**config.mk**
```make
export PLATFORM = ihp-sg13g2
export DESIGN_NAME = ps2_keyboard_rx
export DESIGN_NICKNAME = d
export VERILOG_FILES = /design/src/rtl/ps2_pkg.sv /design/src/rtl/ps2_line_filter.sv /design/src/rtl/ps2_keyboard_rx.sv
export SDC_FILE = /design/constraint.sdc
export NUM_CORES = 1
export LEC_CHECK = 0
export BUFFER_PORTS_ARGS = -buffer_cell sg13g2_buf_2
export CAP_MARGIN = 20
export CELL_PAD_IN_SITES_DETAIL_PLACEMENT = 0
export CELL_PAD_IN_SITES_GLOBAL_PLACEMENT = 2
export CORE_ASPECT_RATIO = 2
export CORE_MARGIN = 20
export CORE_UTILIZATION = 36
export DETAILED_ROUTE_END_ITERATION = 7
export GPL_TIMING_DRIVEN = 0
export PLACE_DENSITY = 0.8
export SLEW_MARGIN = 10
export SYNTH_ARGS = -nofsm -noshare
export SYNTH_HDL_FRONTEND = slang
export SYNTH_SLANG_ARGS = --single-unit
```
**constraint.sdc**
```tcl
create_clock -name clk -period 2.8 [get_ports clk]
set_input_delay 0.42 -clock clk [delete_from_list [all_inputs] [get_ports clk]]
set_output_delay 0.42 -clock clk [all_outputs]
set_load 0.02 [all_outputs]
```
**src/rtl/ps2_pkg.sv**
```systemverilog
// Shared types and constants for the PS/2 keyboard receiver.
// Covers the frame FSM state encoding, the prefix byte values and the parity rule.
package ps2_pkg;

  typedef enum logic [1:0] {
    IDLE,
    DATA,
    PARITY,
    STOP
  } ps2_state_t;

  localparam logic [7:0] PS2_BREAK = 8'hF0;
  localparam logic [7:0] PS2_EXT   = 8'hE0;

  // Odd parity: data bits plus parity bit must contain an odd number of ones.
  function automatic logic odd_parity_ok(input logic [7:0] data, input logic parity);
    return ^{data, parity};
  endfunction

endpackage

```
**src/rtl/ps2_line_filter.sv**
```systemverilog
// Two-flop synchroniser followed by a glitch filter for one open-collector PS/2 line.
// The filtered output changes only after FILTER_LEN consecutive equal samples of the new level.
module ps2_line_filter #(
  parameter int FILTER_LEN = 8
) (
  input  logic clk,
  input  logic rst,
  input  logic raw,
  output logic filt
);

  localparam int CW = (FILTER_LEN > 1) ? $clog2(FILTER_LEN) : 1;
  localparam logic [CW-1:0] CNT_LAST = CW'(FILTER_LEN - 1);

  logic [1:0]    sync_q, sync_d;
  logic          filt_q, filt_d;
  logic [CW-1:0] cnt_q, cnt_d;

  // The counter tracks how long the synchronised level has disagreed with the output.
  always_comb begin
    sync_d = {sync_q[0], raw};
    filt_d = filt_q;
    cnt_d  = '0;
    if (sync_q[1] != filt_q) begin
      if (cnt_q == CNT_LAST) begin
        filt_d = sync_q[1];
      end else begin
        cnt_d = cnt_q + 1'b1;
      end
    end
  end

  always_ff @(posedge clk) begin
    if (!rst) begin
      sync_q <= 2'b11;
      filt_q <= 1'b1;
      cnt_q  <= '0;
    end else begin
      sync_q <= sync_d;
      filt_q <= filt_d;
      cnt_q  <= cnt_d;
    end
  end

  assign filt = filt_q;

endmodule

```
**src/rtl/ps2_keyboard_rx.sv**
```systemverilog
// PS/2 keyboard frame receiver: filters the lines, decodes 11-bit frames, aborts stalls,
// and optionally swallows break/extended prefixes so each keypress strobes once.
module ps2_keyboard_rx
  import ps2_pkg::*;
#(
  parameter int FILTER_LEN     = 8,
  parameter int TIMEOUT_CYCLES = 50000,
  parameter bit SUPPRESS_BREAK = 1'b1
) (
  input  logic       clk,
  input  logic       rst,
  input  logic       ps2_clk,
  input  logic       ps2_data,
  output logic [7:0] ps2_code,
  output logic       ps2_code_new,
  output logic       frame_err,
  output logic       busy
);

  localparam int TW = $clog2(TIMEOUT_CYCLES + 1);
  localparam logic [TW-1:0] TMO_LIMIT = TW'(TIMEOUT_CYCLES);

  logic clk_filt, data_filt;

  ps2_line_filter #(.FILTER_LEN(FILTER_LEN)) u_clk_filter (
    .clk  (clk),
    .rst  (rst),
    .raw  (ps2_clk),
    .filt (clk_filt)
  );

  ps2_line_filter #(.FILTER_LEN(FILTER_LEN)) u_data_filter (
    .clk  (clk),
    .rst  (rst),
    .raw  (ps2_data),
    .filt (data_filt)
  );

  ps2_state_t    state_q, state_d;
  logic [2:0]    bit_cnt_q, bit_cnt_d;
  logic [7:0]    shift_q, shift_d;
  logic          parity_q, parity_d;
  logic [TW-1:0] tmo_cnt_q, tmo_cnt_d;
  logic          brk_pend_q, brk_pend_d;
  logic [7:0]    code_q, code_d;
  logic          code_new_q, code_new_d;
  logic          frame_err_q, frame_err_d;
  logic          clk_prev_q;
  logic          fall;

  assign fall = clk_prev_q & ~clk_filt;

  // A falling edge always takes priority over the stall timeout, so a late edge still counts.
  always_comb begin
    state_d     = state_q;
    bit_cnt_d   = bit_cnt_q;
    shift_d     = shift_q;
    parity_d    = parity_q;
    tmo_cnt_d   = tmo_cnt_q;
    brk_pend_d  = brk_pend_q;
    code_d      = code_q;
    code_new_d  = 1'b0;
    frame_err_d = 1'b0;

    if (fall) begin
      tmo_cnt_d = '0;
      unique case (state_q)
        IDLE: begin
          if (!data_filt) begin
            state_d   = DATA;
            bit_cnt_d = '0;
          end else begin
            frame_err_d = 1'b1;
            brk_pend_d  = 1'b0;
          end
        end
        DATA: begin
          shift_d   = {data_filt, shift_q[7:1]};
          bit_cnt_d = bit_cnt_q + 1'b1;
          if (bit_cnt_q == 3'd7) begin
            state_d = PARITY;
          end
        end
        PARITY: begin
          parity_d = data_filt;
          state_d  = STOP;
        end
        STOP: begin
          state_d = IDLE;
          if (data_filt && odd_parity_ok(shift_q, parity_q)) begin
            if (!SUPPRESS_BREAK) begin
              code_d     = shift_q;
              code_new_d = 1'b1;
            end else if (shift_q == PS2_BREAK) begin
              brk_pend_d = 1'b1;
            end else if (shift_q == PS2_EXT) begin
              brk_pend_d = brk_pend_q;
            end else if (brk_pend_q) begin
              brk_pend_d = 1'b0;
            end else begin
              code_d     = shift_q;
              code_new_d = 1'b1;
            end
          end else begin
            frame_err_d = 1'b1;
            brk_pend_d  = 1'b0;
          end
        end
        default: state_d = IDLE;
      endcase
    end else if (state_q == IDLE) begin
      tmo_cnt_d = '0;
    end else if (tmo_cnt_q >= TMO_LIMIT) begin
      state_d     = IDLE;
      tmo_cnt_d   = '0;
      frame_err_d = 1'b1;
      brk_pend_d  = 1'b0;
    end else begin
      tmo_cnt_d = tmo_cnt_q + 1'b1;
    end
  end

  always_ff @(posedge clk) begin
    if (!rst) begin
      state_q     <= IDLE;
      bit_cnt_q   <= '0;
      shift_q     <= '0;
      parity_q    <= 1'b0;
      tmo_cnt_q   <= '0;
      brk_pend_q  <= 1'b0;
      code_q      <= '0;
      code_new_q  <= 1'b0;
      frame_err_q <= 1'b0;
      clk_prev_q  <= 1'b1;
    end else begin
      state_q     <= state_d;
      bit_cnt_q   <= bit_cnt_d;
      shift_q     <= shift_d;
      parity_q    <= parity_d;
      tmo_cnt_q   <= tmo_cnt_d;
      brk_pend_q  <= brk_pend_d;
      code_q      <= code_d;
      code_new_q  <= code_new_d;
      frame_err_q <= frame_err_d;
      clk_prev_q  <= clk_filt;
    end
  end

  assign ps2_code     = code_q;
  assign ps2_code_new = code_new_q;
  assign frame_err    = frame_err_q;
  assign busy         = (state_q != IDLE);

endmodule
```
# After elaboration in Yosys (flattened, before gate mapping)
# Cells that the tools add are included.
# totals
regBits,54
wordCells,89
# op_classes
addsub,4
n_lt_le_gt_ge,1
n_eq_ne,16
mux,23
bitwise,11
reduce_logical,18
# op_table
cell,count
16-bit by 1-bit adder with 16-bit output (second input constant),1
8-bit equality test (second input constant),2
16-bit greater-or-equal comparator (second input constant),1
1-bit 2-to-1 mux,13
2-bit 2-to-1 mux,5
1-bit NOT,10
3-bit by 1-bit adder with 3-bit output (second input constant),3
3-bit equality test (second input constant),3
9-bit XOR reduction,1
2-bit one-hot mux with 4 select lines,1
2-bit AND reduction,4
3-bit one-hot mux with 2 select lines,1
6-bit AND reduction,1
2-bit nonzero test,3
3-bit OR reduction,2
6-bit OR reduction,1
5-bit inequality test (second input constant),1
5-bit AND reduction,1
2-bit equality test (second input constant),2
2-bit inequality test (second input constant),2
1-bit one-hot mux with 2 select lines,2
4-bit AND reduction,1
4-bit OR reduction,1
3-bit 2-to-1 mux,1
9 further kinds,10

# Depth between registers and ports, before layout
# Gate-level depths: netlist of the first run.
# depth
word_depth,6
ltp_mapped,7
ltp_nobuf,6

# Hierarchy
# Synthesis of the first run repeated with hierarchy kept, for this count alone.
# hier_totals
hier_cells,275
hier_area_um2,4833.5
# by_module_without_submodules
module,instances,cells_each,area_per_inst_um2,seq_area_each_um2
ps2_keyboard_rx,1,233,3951.7,2057.5
ps2_line_filter,2,21,440.9,293.9

# Worst setup path after synthesis of the first run
# No wires, ideal clock.
# synth_timing
path_kind,register to register
start,reg shift_q[1]
end,"reg code_q[3], in the netlist ps2_code[3]"
setup_time_ns,0.118
t_arrival_ns,1.028
path_slack_ns,1.655
stages_incl_launch_ff,7
path_buffers,1
cell_sequence,dfrbpq_1 xnor2_1 xnor2_1 xnor2_1 mux2_2 buf_8 mux2_1
# synth_via
elab_chain_cells,3
elab_cells_between_ends,7
cone_classes,2 x eq/ne; 2 x bitwise; 3 x reduce/logical
# synth_lines
element,line,source
start: declaration,ps2_keyboard_rx.sv:41,"logic [7:0] shift_q, shift_d;"
start signal: assignment,ps2_keyboard_rx.sv:138,shift_q <= shift_d;
8-bit equality test (tied with other cells),ps2_keyboard_rx.sv:96,end else if (shift_q == PS2_EXT) begin
1-bit NOT (no source line) or 1-bit logical AND (tied branches),--,
6-bit AND reduction (no source line) (*),--,
end signal: assignment,ps2_keyboard_rx.sv:142,code_q <= code_d;
end: declaration,ps2_keyboard_rx.sv:45,"logic [7:0] code_q, code_d;"
# Every way passes the cells marked *; elsewhere a longest branch is shown, timed or not.
# A chain may end at the register's enable or synchronous reset.

# Final worst setup path of the first run
# layout_timing
start,reg state_q[1]
end,reg brk_pend_q
# layout_via
elab_chain_cells,3
elab_cells_between_ends,9
cone_classes,5 x eq/ne; 2 x mux; 2 x reduce/logical
# layout_lines
element,line,source
start: declaration,ps2_keyboard_rx.sv:39,"ps2_state_t state_q, state_d;"
start signal: assignment,ps2_keyboard_rx.sv:136,state_q <= state_d;
2-bit equality test or 2-bit zero test (tied branches),"ps2_keyboard_rx.sv:67, ps2_keyboard_rx.sv:111",
5-bit inequality test (no source line) (tied with other cells),--,
5-bit AND reduction (no source line) or 1-bit 2-to-1 mux (tied branches),--,
end signal: assignment,ps2_keyboard_rx.sv:141,brk_pend_q <= brk_pend_d;
end: declaration,ps2_keyboard_rx.sv:44,"logic brk_pend_q, brk_pend_d;"
# Several ways; a longest one is shown, not always the timed one.

==> results of run 1 <==
==> cell type report <==
type / count / area [um2]
buffer: 10 / 105
clock buffer: 9 / 212
clock inverter: 2 / 10.9
fill: 814 / 7330
inverter: 11 / 61.7
multi-input combinational: 192 / 2000
sequential: 54 / 2650
tie: 54 / 392
timing repair buffer: 23 / 192
==> power breakdown <==
group / internal [mW] / switching, mW
logic: 0.00463 / 0.0160
clock network: 0.239 / 0.185
registers: 1.04 / 0.00105
==> cells in the mapped netlist, types with 3 or more instances <==
cell type / instances / area share (%)
nor2_1: 31 / 4.7
nor3_1: 3 / 0.56
nand2b_1: 6 / 1.1
nor2b_1: 3 / 0.56
nand2_1: 30 / 4.5
xnor2_1: 15 / 4.5
dfrbpq_1: 54 / 55
and2_1: 21 / 4.0
xor2_1: 15 / 4.5
buf_1: 6 / 0.90
nand3_1: 8 / 1.5
mux2_1: 10 / 3.8
o21ai_1: 8 / 1.5
a22oi_1: 3 / 0.68
a21oi_1: 13 / 2.4
nand3b_1: 3 / 0.79
inv_1: 10 / 1.1
nand4_1: 8 / 1.8
==> flip-flops by register name, summed over array words and instances (netlist names), 2 cells and up <==
register and cells:
shift_q 8, u_clk_filter.cnt_q 3, u_data_filter.sync_q 2, tmo_cnt_q 16, u_clk_filter.sync_q 2, state_q 2
u_data_filter.cnt_q 3, bit_cnt_q 3, ps2_code 8
==> metrics by stage <==
step	utilization (%)	power, mW	instance area [um2]	std cells
floorplan	-	1.06	5210	321
global placement	41.2	1.07	5330	335
detailed placement	41.7	1.07	5400	344
CTS	43.4	1.50	5620	355
global route	43.4	1.53	5620	355
finish	43.4	1.48	5620	355
==> per-layer routing <==
layer	part of all wire [%]	routed length, um
Metal2	64	4550
Metal3	35	2500
Metal4	0.68	48
Metal5	0	0
==> path summary, 6_finish.rpt <==
kind / from / to
max: state_q[1] / brk_pend_q
min reg2reg: u_data_filter.sync_q[0] / u_data_filter.sync_q[1]
min: u_data_filter.sync_q[0] / u_data_filter.sync_q[1]
max reg2reg: state_q[1] / brk_pend_q
==> placed cells by master (no fill, tap or decap), types with 3 or more instances in the layout <==
cell,count
a21oi_1,13
a22oi_1,3
and2_1,21
buf_1,15
buf_2,15
buf_8,10
dfrbpq_1,54
inv_1,12
mux2_1,10
nand2_1,30
nand2b_1,6
nand3_1,8
nand3b_1,3
nand4_1,8
nor2_1,31
nor2b_1,3
nor3_1,3
o21ai_1,8
tiehi,54
xnor2_1,15
xor2_1,15
==> cell families (layout without fill, tap and decap cells) <==
logic type | Yosys count | after routing | synth area share, %
AND/OR/NAND/NOR | 124 | 124 | 22.7
buffers and inverters | 21 | 55 | 3.46
AO/OA/AOI/OAI | 26 | 26 | 5.23
multiplexers | 12 | 12 | 4.59
other | 1 | 54 | 0.151
XOR/XNOR | 30 | 30 | 9.03
flip-flops | 54 | 54 | 54.9
==> critical path, stage by stage (launching register included) <==
cell and delay, ns:
dfrbpq_1 0.17, buf_4 0.07, buf_1 0.15, nor2_2 0.13, inv_2 0.06, and2_1 0.07, a221oi_1 0.30, nor2b_1 0.09
a221oi_1 0.16
==> out/summary.txt, run 1 <==
Outcome: finished clean
I/O pins: 15
Routed wire length: 7.09 mm
Worst-Skew Late Latency: 0.18 ns
GR Util Metal2: 12.6%
CTS-repair resized insts: 0
Post-Syn Area: 4820 um2
Max-cap check violation count: 0
Vias: 1,863
Synthesized netlist cell count: 268
Post-DP HPWL: 5.53 mm
# diodes: 0
Slew margin rel.: 86.6%
Overflow after GRT: 0
Static leakage: 474 nW
Grt peak-use layer: Metal2
Crit. End Element: flip-flop
Root buf cell: buf_8
Min Tclk post-route: 1.34 ns
Initial antenna violation count: 0
Peak Freq: 745 MHz
CTS tree: built
Clk slew on worst S/H paths: 0.03 ns
Max-fanout violation count: 0
Well-Tap Cells: 0
Die Y: 204 um
Area grow syn2layout: 16.6%
Hold Crit Class: flip-flop to flip-flop
Max-slew violations: 0
CTS max path bufs: 2
Sequential fraction of the synthesis area: 54.9%
Vias per cell: 5.25
R2R cell count: 8
Hold-fix buffers at CTS: 0
Row count: 42
Drt drc: 0
DIE AREA: 24,800 um2
Grt Metal3 use: 5.70%
Worst-Margin Slew: 0.337 ns
GP Congestion: 0.473
RSZ-0062 raised after global routing: false
Initial Utilization: 37.2%
Hold Vio Cnt, Final: 0
Synth unique cells: 33
Port Buffer Count: 14
Total setup buffers inserted after CTS: 0
Post-route ant nets: 0
Hold path depth: 1
Flops & latches, synth: 54
Final setup margin: 1.46 ns
CTS buffer count: 9
Pre-CTS setup slack: 1.31 ns
Final nets: 359
Setup tns final: 0 ns
Clock Skew: 0.00177 ns
Layout cell share with drive strength beyond 1: 9.58%
Synthesized area per cell: 18.0 um2
Core ar.: 13,000 um2
Largest net degree at the start of global routing: 9
CTS H-tree lvls: 3
Worst Hold Margin: 0.267 ns
Period utilisation layout: 47.9%
Die X: 122 um
Drt wl/cell: 20.0 um
First-pass GRT wire length: 11.6 mm
VDD IR-drop max: 2.76 mV
Prevailing post-synth register cell: dfrbpq_1
Final setup viols: 0
Power per cell area: 263 nW/um2
Crit path kind: flip-flop to flip-flop
CP max FO: 8
Clk sink count: 54
Setup crit start kind: flip-flop
Reg2reg setup slack: 1.46 ns
Initial DRC Count: 79
Worst path arrival time: 1.37 ns
Synth warnings: 1
TritonRoute pass-1 iters: 4
Routing usage on Metal4: 0%
GRT Total Usage: 4.41%
CP required: 2.83 ns
Vias in the first global route: 1,856
(Power assumes the default switching activity.)
==> run 2: changes to the inputs <==
- clock period: 2.8 -> 1.29 ns (I/O delays scaled with it)
==> run 2 against run 1 <==
  * Non-clock buffer count grew 12
  * First-iteration DRC count grew 1.3%
  * Die area is the same
  * Flip-flop and latch count did not move
  * Via count is 2.1% higher
  * Fmax rose by 9.9%
  * Total power is 120% higher
  * Clock skew barely moved
  * Sequential power up 120%
  * Register-to-register slack got worse by 1.4 ns
  * Final cell count up 3.4%
  * Core utilization is 1.4 points higher
  * Critical path type unchanged
==> out/summary.txt, run 2 (same netlist as run 1, synthesis figures left out) <==
Die Y: 204 um
CTS max path bufs: 2
# diodes: 0
Core ar.: 13,000 um2
CTS H-tree lvls: 3
Peak Freq: 819 MHz
Worst path arrival time: 1.28 ns
Hold path depth: 2
Clk slew on worst S/H paths: 0.03 ns
CTS buffer count: 9
Root buf cell: buf_8
Worst Hold End: u_clk_filter.sync_q[0]
Worst-Skew Late Latency: 0.18 ns
GRT Total Usage: 4.43%
Hold Crit Class: input port to flip-flop
Largest net degree at the start of global routing: 9
I/O pins: 15
Setup crit start kind: flip-flop
Post-route ant nets: 0
Drt wl/cell: 19.7 um
Die X: 122 um
Drt drc: 0
TritonRoute pass-1 iters: 4
Worst Hold Launch: ps2_clk
Well-Tap Cells: 0
Static leakage: 467 nW
Overflow after GRT: 0
Area grow syn2layout: 20.3%
Largest reg by FF count: tmo_cnt_q
Max-cap check violation count: 0
Hold-fix buffers at CTS: 0
Most frequent cells in the layout: tiehi, dfrbpq_1, nor2_1
Most common cell after layout, fill and taps aside: tiehi
Pre-CTS setup slack: -0.0702 ns
Initial antenna violation count: 0
Clock Skew: 0.00179 ns
DIE AREA: 24,800 um2
Max-fanout violation count: 0
Max-slew violations: 0
Metal4 wire len: 116 um
R2R cell count: 7
Reg-to-Reg End: ps2_code[5]
Finished Cell Area: 5800 um2
DP Cell Count: 344
Min Tclk post-route: 1.22 ns
Fill cell count: 807
Routed wire length: 7.21 mm
Reg2reg setup slack: 0.07 ns
Final setup viols: 0
Reg-to-reg startpoint: shift_q[3]
Setup tns final: 0 ns
Initial Utilization: 37.2%
Hold Vio Cnt, Final: 0
VDD IR-drop max: 6.09 mV
Initial DRC Count: 80
Final std cells w/o fill: 367
Final nets: 371
Wl on Metal2: 4.55 mm
Row count: 42
Slew margin rel.: 90.1%
Crit. End Element: flip-flop
CP required: 1.35 ns
Crit path kind: flip-flop to flip-flop
Cell Area, Placed: 5400 um2
GP Congestion: 0.473
Port Buffer Count: 14
Final setup margin: 0.0691 ns
Outcome: finished clean
Period utilisation layout: 94.6%
Metal3 WL post-DR: 2.55 mm
Worst-Margin Slew: 0.247 ns
Layout cell share with drive strength beyond 1: 14.2%
Post-DP HPWL: 5.53 mm
Vias: 1,903
CP max FO: 8
CTS tree: built
Worst Hold Margin: 0.168 ns
Clk sink count: 54
Vias in the first global route: 1,876
First-pass GRT wire length: 11.7 mm
Vias per cell: 5.19
Power per cell area: 555 nW/um2
Max FFs per register: 16
-- run 2: through the flow --
stage               util [%]  power (mW)
finish                  44.8        3.22
global route            44.8        3.32
floorplan                  -        2.30
detailed placement      41.7        2.32
global placement        41.2        2.31
CTS                     43.6        3.25
-- run 2: what timing repair did --
| item | CTS | global route |
|---|---|---|
| resized for setup | 4 | 15 |
| endpoints found under the setup margin | 28 | 28 |
| pin swaps | 2 | 7 |
| setup buffers | 3 | 9 |
-- run 2: worst max-delay path by stage --
stage,depth (start not counted),to,slack [ns],start
after floorplan,6,ps2_code[3],0.14,shift_q[1]
after detailed placement,8,tmo_cnt_q[2],-0.07,tmo_cnt_q[4]
after global routing,7,ps2_code[0],-0.00002,shift_q[3]
final,7,ps2_code[5],0.07,shift_q[3]
after CTS,8,tmo_cnt_q[3],0.01,tmo_cnt_q[4]
after global placement,6,ps2_code[1],-0.01,shift_q[1]
-- run 2: critical path, stage by stage (launching register included) --
cell	delay (ns)
dfrbpq_1	0.27
nand3b_1	0.12
nor4_2	0.04
buf_2	0.11
nor4_1	0.16
mux2_2	0.16
buf_8	0.09
mux2_1	0.15
-- run 2: report_power, final --
part	internal, mW	switching (mW)	total, mW
logic	0.0100	0.0352	0.0453
clock network	0.518	0.402	0.920
registers	2.25	0.00227	2.25
-- run 2: layer usage --
layer / track usage, % / up-vias / share of wire, %
Metal5: 0 / - / 0
Metal4: 0 / 0 / 1.6
Metal3: 5.72 / 28 / 35
Metal2: 12.7 / 791 / 63
Metal1: - / 1084 / -
-- run 2: cell type report --
cell class / count / area, um2 / area share, %
clock buffers: 9 / 212 / 3.66
inverters: 11 / 61.7 / 1.06
flip-flops and latches: 54 / 2650 / 45.8
plain buffers: 10 / 107 / 1.85
tie cells: 54 / 392 / 6.76
repair buffers: 35 / 336 / 5.79
multi-input cells: 192 / 2020 / 34.9
clock inverters: 2 / 10.9 / 0.188
==> run 3: changes to the inputs <==
- GPL_TIMING_DRIVEN: 0 -> not set
- SETUP_SLACK_MARGIN: not set -> 0.5
==> run 3 against run 2 <==
  * Core utilization is 3.9 points higher
  * Die area is the same
  * Flip-flop and latch count is the same
  * Critical endpoint is now ps2_code[3]
==> out/summary.txt, run 3 (same netlist as run 1, synthesis figures left out) <==
Post-route ant nets: 0
CTS buffer count: 9
I/O pins: 15
Clock Skew: 0.00380 ns
Largest net degree at the start of global routing: 9
Worst-Margin Slew: 0.207 ns
Worst path arrival time: 1.23 ns
TritonRoute pass-1 iters: 4
Clk slew on worst S/H paths: 0.03 ns
Metal4 wire len: 132 um
Initial antenna violation count: 0
Setup crit start kind: flip-flop
Final setup margin: 0.119 ns
First-pass GRT wire length: 12.9 mm
Period utilisation layout: 90.7%
Core ar.: 13,000 um2
CP required: 1.35 ns
CTS H-tree lvls: 3
Overflow after GRT: 0
Metal3 WL post-DR: 2.65 mm
Sequential fraction of design power: 69.2%
Drt drc: 0
Port Buffer Count: 14
DIE AREA: 24,800 um2
Initial DRC Count: 42
Crit path kind: flip-flop to flip-flop
Most common cell after layout, fill and taps aside: tiehi
CTS tree: built
Logic pwr share: 1.3%
Wl on Metal2: 5.07 mm
Crit. End Element: flip-flop
Max-fanout violation count: 0
GP Congestion: 0.466
Outcome: finished clean
Initial Utilization: 37.2%
Fill cell count: 789
Die X: 122 um
Post-DP HPWL: 5.36 mm
Routed wire length: 7.86 mm
Layout cell share with drive strength beyond 1: 26.5%
Largest reg by FF count: tmo_cnt_q
Hold Crit Class: input port to flip-flop
Static leakage: 439 nW
Well-Tap Cells: 0
Int Power: 2.81 mW
Worst-Skew Late Latency: 0.18 ns
Min Tclk post-route: 1.17 ns
Drt wl/cell: 19.3 um
CTS max path bufs: 2
Final core utilization: 48.7%
Final nets: 408
GRT Total Usage: 4.76%
Sw Ratio: 13.6%
VDD IR-drop max: 4.27 mV
Power per cell area: 516 nW/um2
Max-cap check violation count: 0
Peak Freq: 854 MHz
CP max FO: 8
NetSw: 443 uW
Root buf cell: buf_8
Area grow syn2layout: 30.8%
Vias: 2,024
Die Y: 204 um
Setup tns final: 0 ns
Pre-CTS setup slack: 0.0768 ns
Most frequent cells in the layout: tiehi, buf_1, dfrbpq_1
Clock share of power: 29.5%
Hold Vio Cnt, Final: 0
Row count: 42
Slew margin rel.: 91.8%
RSZ-0062 raised after global routing: true
Vias per cell: 4.96
Max-slew violations: 0
# diodes: 0
Max FFs per register: 16
Hold-fix buffers at CTS: 0
Vias in the first global route: 2,100
Final setup viols: 0
Clk sink count: 54
-- run 3: power groups by stage --
stage | Sequential, mW | Combinational (mW) | Clock, mW
2_1_floorplan | 2.27 | 0.0296 | 0
3_3_place_gp | 2.27 | 0.0404 | 0
3_5_place_dp | 2.27 | 0.0404 | 0
4_1_cts | 2.25 | 0.0412 | 1.01
5_1_grt | 2.25 | 0.0509 | 1.07
6_report | 2.25 | 0.0435 | 0.960
-- run 3: through the flow --
step	total power, mW	std cells	hold slack, ns	instance area (um2)
after floorplan	2.30	321	0.253	5330
after global placement	2.31	346	0.256	5470
after detailed placement	2.31	346	0.257	5470
after CTS	3.30	398	0.157	6160
after global routing	3.37	408	0.160	6310
final	3.26	408	0.174	6310
-- run 3: per-layer routing --
layer | share of wire, % | global-route usage [%] | up-vias
Metal1 | - | - | 1159
Metal2 | 65 | 13.6 | 849
Metal3 | 34 | 6.15 | 16
Metal4 | 1.7 | 0 | 0
Metal5 | 0 | 0 | -
-- run 3: worst max-delay path, stage by stage, from the launching register on --
cell and delay (ns):
dfrbpq_1 0.18, nor2b_2 0.11, nand4_1 0.10, buf_2 0.12, nor4_2 0.14, mux2_2 0.22
mux2_1 0.18
-- run 3: layout make-up --
cell class	count	area, um2	area share (%)
Sequential cell	54	2680	42.4
Multi-Input combinational cell	192	2170	34.4
Inverter	11	67.1	1.06
Tie cell	54	392	6.22
Timing Repair Buffer	82	746	11.8
Clock buffer	13	241	3.83
Clock inverter	2	10.9	0.173
-- run 3: path summary, 6_finish.rpt --
path / slack, ns / startpoint / to / cells past startpoint
max reg2reg: 0.12 / clk_prev_q / ps2_code[3] / 6
min: 0.17 / ps2_data / u_data_filter.sync_q[0] / 2
min reg2reg: 0.26 / u_data_filter.sync_q[0] / u_data_filter.sync_q[1] / 1
max: 0.12 / clk_prev_q / ps2_code[3] / 6
-- run 3: timing repair --
item | 4_1_cts | 5_1_grt
pin swaps | 26 | 16
setup buffers | 37 | 10
endpoints found under the setup margin | 42 | 42
gates resized for setup | 36 | 12
